[src/rtl/linterp_engine.sv]
// linterp_engine -- multi-channel, handshaked sequential linear interpolator.
//
// Computes base + (target - base) * frac / 2^INTERP_BITS using one shift-add
// step per frac bit, MSB first. The difference is formed at DATA_WIDTH+1 bits,
// so the full signed range never wraps. A channel tag travels with each job.
//
// Build option (macro LINTERP_ROUND_EN):
//   undefined : each shifted term is truncated toward zero in magnitude.
//   defined   : the exact |diff|*frac is accumulated, then rounded half away
//               from zero. Latency, handshake and ports are the same.
//
// Ports:
//   clk          clock
//   reset_n      asynchronous active-low reset
//   in_valid     job offered
//   in_ready     engine can accept a job this cycle
//   in_channel   channel tag of the offered job
//   base         signed start value
//   target       signed end value
//   frac         unsigned interpolation fraction (of 2^INTERP_BITS)
//   out_valid    result held valid
//   out_ready    consumer takes the result
//   out_channel  tag of the result (not range-checked against CHANNELS)
//   interpolated signed result
//
// Handshake: a transfer happens on a rising edge where valid and ready are
// both high. The job source holds in_valid and its data until in_ready is
// seen; the result is held stable while out_valid & !out_ready.
// Latency: accept at edge 0 -> out_valid high after edge INTERP_BITS.
module linterp_engine #(
    parameter int DATA_WIDTH  = 16,
    parameter int INTERP_BITS = 4,
    parameter int CHANNELS    = 8,
    localparam int CH_W       = (CHANNELS > 1) ? $clog2(CHANNELS) : 1
) (
    input  logic                  clk,
    input  logic                  reset_n,
    input  logic                  in_valid,
    output logic                  in_ready,
    input  logic [CH_W-1:0]       in_channel,
    input  logic [DATA_WIDTH-1:0] base,
    input  logic [DATA_WIDTH-1:0] target,
    input  logic [INTERP_BITS-1:0] frac,
    output logic                  out_valid,
    input  logic                  out_ready,
    output logic [CH_W-1:0]       out_channel,
    output logic [DATA_WIDTH-1:0] interpolated
);

    localparam int DW1   = DATA_WIDTH + 1;
    localparam int CNT_W = (INTERP_BITS > 1) ? $clog2(INTERP_BITS) : 1;
    localparam logic [CNT_W-1:0] LAST_STEP = CNT_W'(INTERP_BITS - 1);

    typedef enum logic [1:0] {IDLE, ACCUM, DONE} state_t;

    state_t state;
    state_t state_next;

    logic                   accept;
    logic                   last_step;
    logic [CH_W-1:0]        ch_q;
    logic [DW1-1:0]         acc;      // running value (truncating) or base (rounding)
    logic [DW1-1:0]         mag;      // |target - base|
    logic                   sgn;      // target < base
    logic [INTERP_BITS-1:0] frac_sh;  // frac, shifted left each step; MSB is current bit
    logic [CNT_W-1:0]       cnt;

    logic [DW1-1:0] diff_in;
    logic [DW1-1:0] mag_in;
    logic [DW1-1:0] final_val;

    // Sign-extend both operands by one bit so the difference cannot wrap.
    assign diff_in = {target[DATA_WIDTH-1], target} - {base[DATA_WIDTH-1], base};
    assign mag_in  = diff_in[DW1-1] ? (~diff_in + DW1'(1)) : diff_in;

    assign in_ready  = (state == IDLE) || ((state == DONE) && out_ready);
    assign accept    = in_valid && in_ready;
    assign out_valid = (state == DONE);
    assign last_step = (cnt == LAST_STEP);

`ifdef LINTERP_ROUND_EN
    localparam int PW = DW1 + INTERP_BITS;
    localparam logic [PW-1:0] HALF = PW'(1) << (INTERP_BITS - 1);

    logic [PW-1:0]  prod;
    logic [PW-1:0]  prod_step;
    logic [PW-1:0]  rnd_sum;
    logic [DW1-1:0] rnd_mag;

    // MSB-first shift-add builds the exact product |diff| * frac.
    assign prod_step = (prod << 1) + (frac_sh[INTERP_BITS-1] ? PW'(mag) : '0);
    assign rnd_sum   = prod_step + HALF;
    assign rnd_mag   = rnd_sum[PW-1:INTERP_BITS];
    assign final_val = sgn ? (acc - rnd_mag) : (acc + rnd_mag);
`else
    logic [DW1-1:0] term;
    logic [DW1-1:0] acc_step;

    // Step i contributes |diff| >> (i+1); shifting truncates toward zero.
    assign term      = (mag >> 1) >> cnt;
    assign acc_step  = frac_sh[INTERP_BITS-1] ? (sgn ? (acc - term) : (acc + term)) : acc;
    assign final_val = acc_step;
`endif

    always_ff @(posedge clk or negedge reset_n) begin
        if (!reset_n) begin
            state <= IDLE;
        end else begin
            state <= state_next;
        end
    end

    always_comb begin
        state_next = state;
        case (state)
            IDLE:    if (accept) state_next = ACCUM;
            ACCUM:   if (last_step) state_next = DONE;
            DONE:    if (out_ready) state_next = accept ? ACCUM : IDLE;
            default: state_next = IDLE;
        endcase
    end

    always_ff @(posedge clk or negedge reset_n) begin
        if (!reset_n) begin
            ch_q         <= '0;
            acc          <= '0;
            mag          <= '0;
            sgn          <= 1'b0;
            frac_sh      <= '0;
            cnt          <= '0;
            interpolated <= '0;
`ifdef LINTERP_ROUND_EN
            prod         <= '0;
`endif
        end else if (accept) begin
            ch_q    <= in_channel;
            acc     <= {base[DATA_WIDTH-1], base};
            mag     <= mag_in;
            sgn     <= diff_in[DW1-1];
            frac_sh <= frac;
            cnt     <= '0;
`ifdef LINTERP_ROUND_EN
            prod    <= '0;
`endif
        end else if (state == ACCUM) begin
            frac_sh <= frac_sh << 1;
            cnt     <= cnt + CNT_W'(1);
`ifdef LINTERP_ROUND_EN
            prod    <= prod_step;
`else
            acc     <= acc_step;
`endif
            // The result lies between base and target, so the low bits hold it.
            if (last_step) interpolated <= final_val[DATA_WIDTH-1:0];
        end
    end

    assign out_channel = ch_q;

endmodule
[config.mk]
export PLATFORM = asap7
export DESIGN_NAME = linterp_engine
export DESIGN_NICKNAME = d
export VERILOG_FILES = /design/src/rtl/linterp_engine.sv
export SDC_FILE = /design/constraint.sdc
export NUM_CORES = 1
export LEC_CHECK = 0
export BUFFER_PORTS_ARGS = -buffer_cell BUFx2_ASAP7_75t_R
export CORE_MARGIN = 1.2
export CORE_UTILIZATION = 30
export CORNER = BC
export CTS_CLUSTER_DIAMETER = 15
export DETAILED_ROUTE_END_ITERATION = 8
export GPL_TIMING_DRIVEN = 0
export SYNTH_ARGS = -nofsm -noshare
export SYNTH_HDL_FRONTEND = slang
export SYNTH_SLANG_ARGS = --single-unit
export TNS_END_PERCENT = 5
[constraint.sdc]
# times in ps, capacitances in fF
create_clock -name clk -period 1223 [get_ports clk]
set_clock_uncertainty 15 [all_clocks]
set_input_delay 122.3 -clock clk [delete_from_list [all_inputs] [get_ports clk]]
set_output_delay 122.3 -clock clk [all_outputs]
set_load 10 [all_outputs]
* After elaboration in Yosys (flattened, before gate mapping)
Index checks and enable logic that the tools add are counted.
W data, S select, Z words.
** Operators by class
- Add/subtract/negate cells :: 5
- Equality and inequality tests :: 6
- Shift-type cells :: 1
- Mux-type cells :: 14
- Bitwise gates (word level) :: 2
- Reductions and logical operators :: 9
** Operators with widths (number)
- $mux W17 :: 5
- $add A17 B1 Y17 const B :: 1
- $add A17 B17 Y17 :: 1
- $not A17 Y17 :: 1
- $shr A16 B2 Y17 :: 1
- $sub A16 B16 Y17 :: 1
- $sub A17 B17 Y17 :: 1
- $mux W2 :: 5
- $mux W4 :: 2
- $pmux W2 S3 :: 1
- $reduce_and A3 Y1 :: 2
- $eq A2 B2 Y1 const B :: 2
- $ne A2 B2 Y1 const B :: 2
- $reduce_bool A2 Y1 :: 2
- $add A2 B1 Y2 const B :: 1
- $eq A2 B1 Y1 const B :: 1
- $logic_and A1 B1 Y1 :: 2
- $logic_not A2 Y1 :: 1
- $ne A2 B1 Y1 const B :: 1
- $reduce_and A2 Y1 :: 1
- $logic_or A1 B1 Y1 :: 1
- $mux W1 :: 1
- $not A1 Y1 :: 1
** Storage, ports and cells
- Register bits :: 62
- Input port bits :: 43
- Word-level logic and storage cells :: 46

* Longest topological paths before layout
Gate-level depths: netlist (run 1).
- Depth in word-level cells :: 7
- Depth in mapped cells :: 22
- Depth with buffers taken out :: 22

* Least setup slack after synthesis (run 1)
No wires, ideal clock.
- Path type :: input-to-reg
- From :: in target[0]
- To :: reg mag[15]
- Library setup time :: 14.7 ps
- Data arrival time :: 559.2 ps
- Setup slack :: 634.0 ps
- Stages :: 22
- Path buffers :: 0
- Path through :: INVx1 > AND2x2 > FAx1 > OR2x2 > AO221x1 > AO21x1 > OA211x2 > OR3x1 > AOI211x1 > AOI211x1 > MAJx2 > MAJx2 > FAx1 > FAx1 > OR2x2 > AND4x1 > AO31x2 > AND2x2 > AND5x1 > AO21x1 > XNOR2x2 > AO21x1
** On the way
- Longest elaborated chain between the ends :: 4
** RTL lines
- start, declared :: RTL line 42 : input logic [DATA_WIDTH-1:0] target,
- $sub A16 B16 Y17 (*) :: RTL line 73 : assign diff_in = {target[DATA_WIDTH-1], target} - {base[DATA_WIDTH-1], base};
- $not A17 Y17 :: RTL line 74 : assign mag_in = diff_in[DW1-1] ? (~diff_in + DW1'(1)) : diff_in;
- $add A17 B1 Y17 :: RTL line 74
- $mux W17 (*) :: RTL line 74
- end signal, assigned :: RTL line 138 : mag <= mag_in;
- end, declared :: RTL line 63 : logic [DW1-1:0] mag;
Mark *: on every way between the ends. The rest lies on a longest branch, timed or not.
A chain may end at the register's enable or synchronous reset.

* Worst setup path after layout (run 1)
Ends and elaborated chain as after synthesis.

==> results of run 1 <==
-- routing by layer --
layer  routed length (um)  part of all wire (%)
M4                    223                    10
M5                     60                   2.8
M6                      1                 0.046
M7                      0                     0
M3                   1080                    49
M2                    820                    38
-- worst max-delay path, delay by kind of cell --
kind	cells	cell delay, ps
compound gates	8	145
simple gates	7	165
fa+ha+maj	5	126
buf+inv	2	25
xor+xnor	1	21
-- final timing paths --
check	endpoint	slack, ps	cells past startpoint
worst max-delay path	mag[15]	634	23
worst min-delay path	interpolated[14]	29	1
worst max register to register	acc[13]	763	18
worst min register to register	interpolated[14]	29	1
max in group asynchronous	mag[14]	1051	1
min in group asynchronous	acc[12]	100	1
-- through the flow --
stage	cells	cell area [um2]	hold slack, ps	worst slack (ps)	util (%)
4_1_cts	963	102	29.2	634	34.8
2_1_floorplan	759	91.5	26.9	634	-
3_3_place_gp	948	99.7	28.5	584	34.1
6_report	963	102	28.6	634	34.8
3_5_place_dp	948	99.7	28.8	583	34.1
5_1_grt	963	102	32.1	620	34.8
-- cell usage in the layout, fill, tap and decap left out, drive strengths merged, types with 4 or more instances in the layout --
cell type / synthesis / routed
FA: 5 / 5
NOR2: 34 / 34
AO21: 68 / 68
NAND2: 44 / 44
AOI21: 12 / 12
XOR2: 27 / 27
AND3: 31 / 31
INV: 87 / 89
AND4: 7 / 7
OA211: 31 / 31
OA31: 7 / 7
OAI21: 7 / 7
AO22: 4 / 4
TIEHI: 1 / 59
AOI211: 4 / 4
OA21: 34 / 34
OR3: 19 / 19
XNOR2: 53 / 53
OR4: 9 / 9
AO32: 8 / 8
OR5: 4 / 4
AND2: 38 / 38
OR2: 16 / 16
AO221: 20 / 20
MAJ: 15 / 15
DFFASRHQN: 59 / 59
BUF: 35 / 111
-- state kept, by name, indices dropped and copies added (netlist names) --
signal / count
acc: 16
frac_sh: 4
interpolated: 16
out_channel: 3
state: 2
cnt: 2
mag: 15
sgn: 1
-- final cells by class --
cell class	instances	area, um2
plain buffers	35	2.90
clock buffers	13	1.79
clock inverters	2	0.175
fillers	1430	190
inverters	87	3.81
multi-input cells	519	59.8
flip-flops and latches	59	22.4
well taps	126	3.67
tie cells	59	2.58
repair buffers	63	4.59
-- cell families (layout without fill, tap and decap cells) --
logic type      Yosys count  count (layout)
other cells               1              59
buf+inv                 122             200
fa+ha+maj                20              20
flops                    59              59
xor+xnor                 80              80
simple gates            209             209
compound gates          210             210
==> metrics.txt, run 1 <==
Final ANT Viol Nets 0; Worst-path clk slew 17 ps; htree depth 3; Synthesis Warnings 1; busiest grt layer M2; routed len/inst 2.26 um; total track usage 6.84%; largest net degree at the start of global routing 60; most frequent cells after synthesis INVx1 (87), AO21x1 (67), DFFASRHQNx1 (59); hold_buf cts 0; post-route clock period utilization 48.2%; hold wc startpoint interpolated[14]; # nets final 881; Total Neg Setup Slack 0 ps; Setup crit start kind input port; clock root cell BUFx4; M4 Usage GRT 2.04%; via count 6896; grt M2 use 15.6%; RR Startpoint cnt[1]; Gates resized, CTS repair 0; xor and xnor fraction of the mapped netlist area 14.5%; vias per inst 7.16; HP Class flip-flop to flip-flop; initial core utilization 30.4%; Relative slew margins 28.9%; layout cell share with drive strength beyond 1 41.3%; Mapped Area 88.9 um2; CP Capture Type flip-flop; first-iteration detailed-routing DRC count 231; die extent in y 19.6 um; CTS tree done; register area share after synthesis 25.1%; main combinational cell family by area after synthesis compound AO/OA/AOI/OAI gates; DRC Markers 0; ANT cells 0; CP Class input port to flip-flop; PortBufs 63; Syn Inst Count 701; Max-Cap Viols 0; core box area 292 um2; Clock Path Buffers 2; Simple-Gate Fraction of Synth Area 21.6%; vias in the first global route 6261; worst path cell trace BUFx2 > INVx1 > AND2x2 > FAx1 > OR2x2 > AO221x1 > AO21x1 > OA211x2 > OR3x1 > AOI211x1 > AOI211x1 > MAJx2 > MAJx2 > FAx1 > FAx1 > OR2x2 > AND4x1 > AO31x2 > AND2x2 > AND5x1 > AO21x1 > XNOR2x2 > AO21x1; Compound-Gate Fraction of Synth Area 27.8%; outcome complete, no violations; setup bufs post-CTS 0; first-pass GRT wire length 3310 um; Slew @ Worst Pin 227 ps; first drt pass iteration count 4; count leader, synth INVx1; placed wire-length estimate 1740 um; leading area contributor after synthesis DFFASRHQNx1; Die ar. 385 um2; Min Clock Period, post-route 589 ps; Synth top area share 25.1%; Detailed Route WL 2180 um; post-synth cell types 47; CP max stage delay 47 ps; FP Rows 63; Layout area overhead 14.4%; Skew-Pair Late Insertion Delay 49 ps; CP max-delay cell FAx1; TritonCTS Buffers 9; DIE WIDTH 19.6 um; Final Max Slew Viols 0; Most used DFF post-synth DFFASRHQNx1; CP Data Arrival Time 609 ps; ys async rst share 100%; final hold vios 0; Synth Area per Inst 0.127 um2; # IOs 64; Fmax 1700 MHz; CP max FO 7; Synth Register Bits 59; post-synthesis adder-cell area fraction 3.36%; Final setup viols 0; global route overflow 0; crit path from target[0]; RSZ-0062 raised after global routing false; Crit path required time 1243 ps; grt M3 use 14.0%; top post-synthesis cells by area DFFASRHQNx1 (25%), XNOR2x2 (9.0%), AO21x1 (6.6%); clk sinks 59; Final Wtd Congestion 0.593
Power of run 1 is not shown: default switching activity piles up to over one toggle a cycle in this logic, so the estimate is an artifact.
==> run 2, diff against run 1 <==
- ABC_AREA: not set -> 1
- clock period: 1223 -> 590 ps (I/O delays scaled with it)
==> run 2 against run 1 <==
Die area up 9.1%. Count of clock-buffer cells in the layout down 1. Worst hold slack worse by 19 ps. Sequential cell count unchanged. Routed wire length down 1.6%. Register-to-register slack worse by 560 ps. Setup slack worse by 440 ps. Sequential share of layout area down 1.9 points. Core utilization down 0.26 points. First-iteration DRC count down 40%. Largest cell class unchanged.
==> metrics.txt, run 2 <==
Total Neg Setup Slack 0 ps; Final ANT Viol Nets 0; ANT cells 0; CTS tree done; CP Capture Type flip-flop; # IOs 64; Worst-path clk slew 19 ps; RSZ-0062 raised after global routing false; DIE WIDTH 20.5 um; TritonCTS Buffers 9; Final Wtd Congestion 0.569; M4 Usage GRT 1.05%; total track usage 6.43%; crit path to mag[14]; Fmax 2500 MHz; Synth Area per Inst 0.118 um2; Detailed Route WL 2150 um; die extent in y 20.5 um; vias per inst 6.47; first drt pass iteration count 4; Crit path required time 609 ps; Max-Cap Viols 0; CP Class input port to flip-flop; final hold vios 0; most frequent cells after synthesis INVx1 (130), NOR2x1 (116), NAND2x1 (105); layout cell share with drive strength beyond 1 23.0%; Final setup viols 0; crit-path most repeated cell NAND2x1; vias in the first global route 6621; initial core utilization 30.5%; clock root cell BUFx4; Final Max Slew Viols 0; Synth Register Bits 59; first-pass GRT wire length 3380 um; outcome complete, no violations; register area share after synthesis 22.8%; Setup crit start kind input port; grt M2 use 14.4%; HP Class input port to flip-flop; Synthesis Warnings 1; htree depth 3; worst path cell trace BUFx2 > INVx1 > NAND2x1 > INVx1 > NOR2x1 > NAND2x1 > NOR2x1 > NAND3x1 > NAND2x1 > NAND2x1 > AOI21x1 > AO221x1 > OA21x2 > FAx1 > FAx1 > BUFx2 > INVx1 > OAI21x1 > XOR2x2 > AO21x1; Synth top area share 22.8%; CP max stage delay 36 ps; CP max FO 9; routed len/inst 1.95 um; placed wire-length estimate 1830 um; largest net degree at the start of global routing 60; DRC Markers 0; post-synth cell types 43; Min Clock Period, post-route 400 ps; top post-synthesis cells by area DFFASRHQNx1 (23%), NOR2x1 (10%), NAND2x1 (9.4%); FP Rows 66; Gates resized, CTS repair 0; RR Endpoint acc[15]; post-route clock period utilization 67.9%; Relative slew margins 29.4%; crit path from base[2]; register area 22.4 um2; Mapped Area 98.2 um2; multi-input combinational cell area 66.6 um2; core box area 321 um2; Skew-Pair Late Insertion Delay 49 ps; # nets final 1012; reg2reg setup slack 201 ps; Syn Inst Count 832; PortBufs 63; Fillers 1603; Slew @ Worst Pin 226 ps; Die ar. 420 um2; grt M3 use 13.8%; setup bufs post-CTS 0; leading area contributor after synthesis DFFASRHQNx1; count leader, synth INVx1; first-iteration detailed-routing DRC count 139; Clock Path Buffers 2; clk sinks 59; Layout area overhead 13.1%; ys async rst share 100%; via count 7123; largest registers acc (16), interpolated (16), mag (15); global route overflow 0; most frequent cells in the layout INVx1 (130), NOR2x1 (116), NAND2x1 (105); CP Data Arrival Time 419 ps; RR Startpoint cnt[0]; busiest grt layer M2; hold_buf cts 0; commonest non-fill, non-tap cell in the layout INVx1; worst reg2reg path depth 20; Most used DFF post-synth DFFASRHQNx1; CP max-delay cell INVx1
run 2: cell type report:
cell class                 instances  area share (%)
buffer                            29            2.68
clock buffer                      12            1.40
clock inverter                     4           0.328
inverter                         137            5.53
multi-input combinational        606            60.0
sequential                        59            20.1
tap                              132            3.47
tie                               59            2.32
timing repair buffer              63            4.13
run 2: through the flow:
step	instance area, um2	util [%]	setup slack (ps)	instances	hold WS, ps
6_report	111	34.6	190	1101	9.90
5_1_grt	111	34.6	173	1101	7.98
4_1_cts	111	34.6	187	1101	8.99
3_5_place_dp	109	34.0	138	1085	30.9
3_3_place_gp	109	34.0	140	1085	30.4
2_1_floorplan	101	-	186	890	27.1
run 2: kinds of logic (layout without fill, tap and decap cells):
family	after synthesis	in the layout	synth area share, %
AOI/OAI and AO/OA	244	244	27.7
xor gates and xnor gates	46	46	7.59
adders and majority gates	8	8	1.44
buffers and inverters	166	245	9.28
DFF	59	59	22.8
other	1	59	0.0446
and+or+nand+nor	308	308	31.2
run 2: worst min-delay path by stage:
stage / startpoint / endpoint / cells past startpoint
6_report: base[14] / acc[14] / 3
5_1_grt: base[15] / acc[15] / 3
4_1_cts: base[15] / acc[15] / 3
3_5_place_dp: frac_sh[0] / frac_sh[0] / 2
3_3_place_gp: frac_sh[0] / frac_sh[0] / 2
2_1_floorplan: reset_n / acc[0] / 0
run 2: metal layers:
layer | vias to the layer above | wire length [um]
M1 | 2847 | -
M2 | 3936 | 823
M3 | 285 | 1110
M4 | 55 | 142
M5 | 0 | 67
M6 | 0 | 0
M7 | - | 0
run 2: critical path: cells and delay by family:
kind                     cells  cell delay (ps)
buffers and inverters        5              103
adder cells (fa/ha/maj)      2               38
AND/OR/NAND/NOR              7              101
AO/OA/AOI/OAI                5               84
XOR/XNOR                     1               28
Power of run 2 is left out for the same reason.
==> run 3, diff against run 2 <==
- ABC_AREA: 1 -> 0
- clock period: 590 -> 355 ps (I/O delays scaled with it)
==> run 3 against run 2 <==
The flow now finishes with violations (negative setup slack). Sequential cell count is the same. Non-clock buffer count rose by 42. Register-to-register slack got worse by 280 ps. Setup slack got worse by 280 ps. Highest routed layer unchanged. Global-route usage rose by 0.48 points. Critical path depth is 3 higher. Die area decreased by 8.3%. Via count fell by 0.41%.
==> metrics.txt, run 3 (same netlist as run 1, synthesis figures left out) <==
TritonCTS Buffers 9; Final ANT Viol Nets 0; layout cell share with drive strength beyond 1 44.6%; largest net degree at the start of global routing 60; first-pass GRT wire length 3370 um; first drt pass iteration count 5; Setup WS post-layout -93.6 ps; Non-Filler Instances 1000; Clock Path Buffers 2; # nets final 917; Relative slew margins 28.8%; Worst-path clk slew 15 ps; Place WS -198 ps; final hold vios 0; Layout area overhead 18.6%; Crit path required time 374 ps; vias per inst 7.09; ANT cells 0; CP Data Arrival Time 467 ps; vias in the first global route 6469; placed wire-length estimate 1730 um; CP max FO 3; static leakage 61.1 nW; DIE WIDTH 19.6 um; htree depth 3; Fmax 2230 MHz; Min Clock Period, post-route 449 ps; Final setup viols 39; Core Util, Final 36.1%; busiest grt layer M2; hold wc startpoint base[12]; routed len/inst 2.19 um; P per Cell Area 36800 mW/mm2; CP Class input port to flip-flop; Placed Area 100 um2; CP Capture Type flip-flop; # IOs 64; die extent in y 19.6 um; VDD IR max 9.00 mV; clk sinks 59; grt M3 use 14.9%; outcome finished, violations left; commonest non-fill, non-tap cell in the layout BUFx2; Detailed Route WL 2190 um; PortBufs 63; most frequent cells in the layout BUFx2 (114), INVx1 (85), AO21x1 (64); crit path from target[0]; Skew-Pair Late Insertion Delay 48 ps; FP Rows 63; CTS tree done; RR Startpoint cnt[1]; global route overflow 0; Slew @ Worst Pin 228 ps; via count 7094; Final Max Slew Viols 0; Final Wtd Congestion 0.580; post-route cell area 105 um2; core box area 292 um2; Die ar. 385 um2; total track usage 6.91%; largest registers acc (16), interpolated (16), mag (15); clock root cell BUFx4; Max-Cap Viols 0; grt M2 use 15.3%; post-route clock period utilization 126%; failing checks negative setup slack; # placed instances 948; HP Class input port to flip-flop; M4 Usage GRT 1.75%; initial core utilization 30.4%; Fillers 1465; RSZ-0062 raised after global routing true; Setup crit start kind input port; first-iteration detailed-routing DRC count 217; DRC Markers 0; total power 0.00388 W
## run 3: cell types whose count changed in the layout (fill, tap and decap cells not counted), moves of 16 or more
cell / delta
OA211x2: +29
NAND2x1: -62
OR3x1: +16
AND3x1: +18
AOI21x1: -64
INVx1: -45
NOR2x1: -82
OAI21x1: -57
BUFx2: +33
OA21x2: +23
AND2x2: +17
NAND3x1: -19
XNOR2x2: +39
## run 3: metal layers
metal | vias up | routed length, um
M1 | 2704 | -
M2 | 3973 | 821
M3 | 369 | 1110
M4 | 48 | 196
M5 | 0 | 57
M6 | 0 | 0
M7 | - | 0
## run 3: timing repair
action                                  4_1_cts  5_1_grt
pin swaps                                    35       19
endpoints found under the hold margin        22        0
setup buffers                                 8        3
endpoints found under the setup margin       43       44
gates resized for setup                      15        3
hold buffers                                 25        0
## run 3: layout make-up
| type | instances | area, um2 | share of cell area, % |
|---|---|---|---|
| buffer | 35 | 2.99 | 2.83 |
| clock buffer | 12 | 1.56 | 1.48 |
| clock inverter | 4 | 0.350 | 0.332 |
| inverter | 87 | 3.92 | 3.72 |
| multi-input combinational | 519 | 60.3 | 57.1 |
| sequential | 59 | 22.4 | 21.2 |
| tap | 126 | 3.67 | 3.48 |
| tie | 59 | 2.58 | 2.45 |
| timing repair buffer | 99 | 7.77 | 7.37 |
## run 3: power breakdown
part | switching [W] | leakage [nW] | internal (W)
logic | 0.00156 | 52.7 | 0.00156
clock network | 0.000109 | 1.55 | 0.000118
registers | 0.0000918 | 6.85 | 0.000439
## run 3: worst max-delay path, cell delays in order
cell and delay [ps]:
BUFx12f 10, INVx8 4, AND2x4 13, FAx1 24, OR2x2 22, AO221x1 20, AO21x1 16, OA211x2 23
OA211x2 23, AOI211x1 10, AOI211x1 16, MAJx2 21, MAJx2 19, FAx1 18, FAx1 28, OR2x2 22
AND4x1 28, AO31x2 21, AND2x4 15, AND5x2 24, AO21x1 16, XNOR2x2 21, AO21x1 13
## run 3: path summary, 6_finish.rpt
kind / depth (start not counted) / slack [ps] / end
max in group asynchronous: 1 / 270 / acc[2]
min in group asynchronous: 1 / 13 / cnt[0]
hold / removal: 2 / 2 / acc[12]
setup reg to reg: 18 / -84 / acc[13]
setup / recovery: 23 / -94 / mag[15]
hold reg to reg: 1 / 30 / interpolated[14]
## run 3: metrics by stage
step                TNS, ps  hold WS [ps]
floorplan             -2469          3.60
global placement      -3893          29.5
detailed placement    -3941          29.0
CTS                   -2167         0.841
global route          -2601         0.287
finish                -2164          1.58
(Power assumes the default switching activity.)
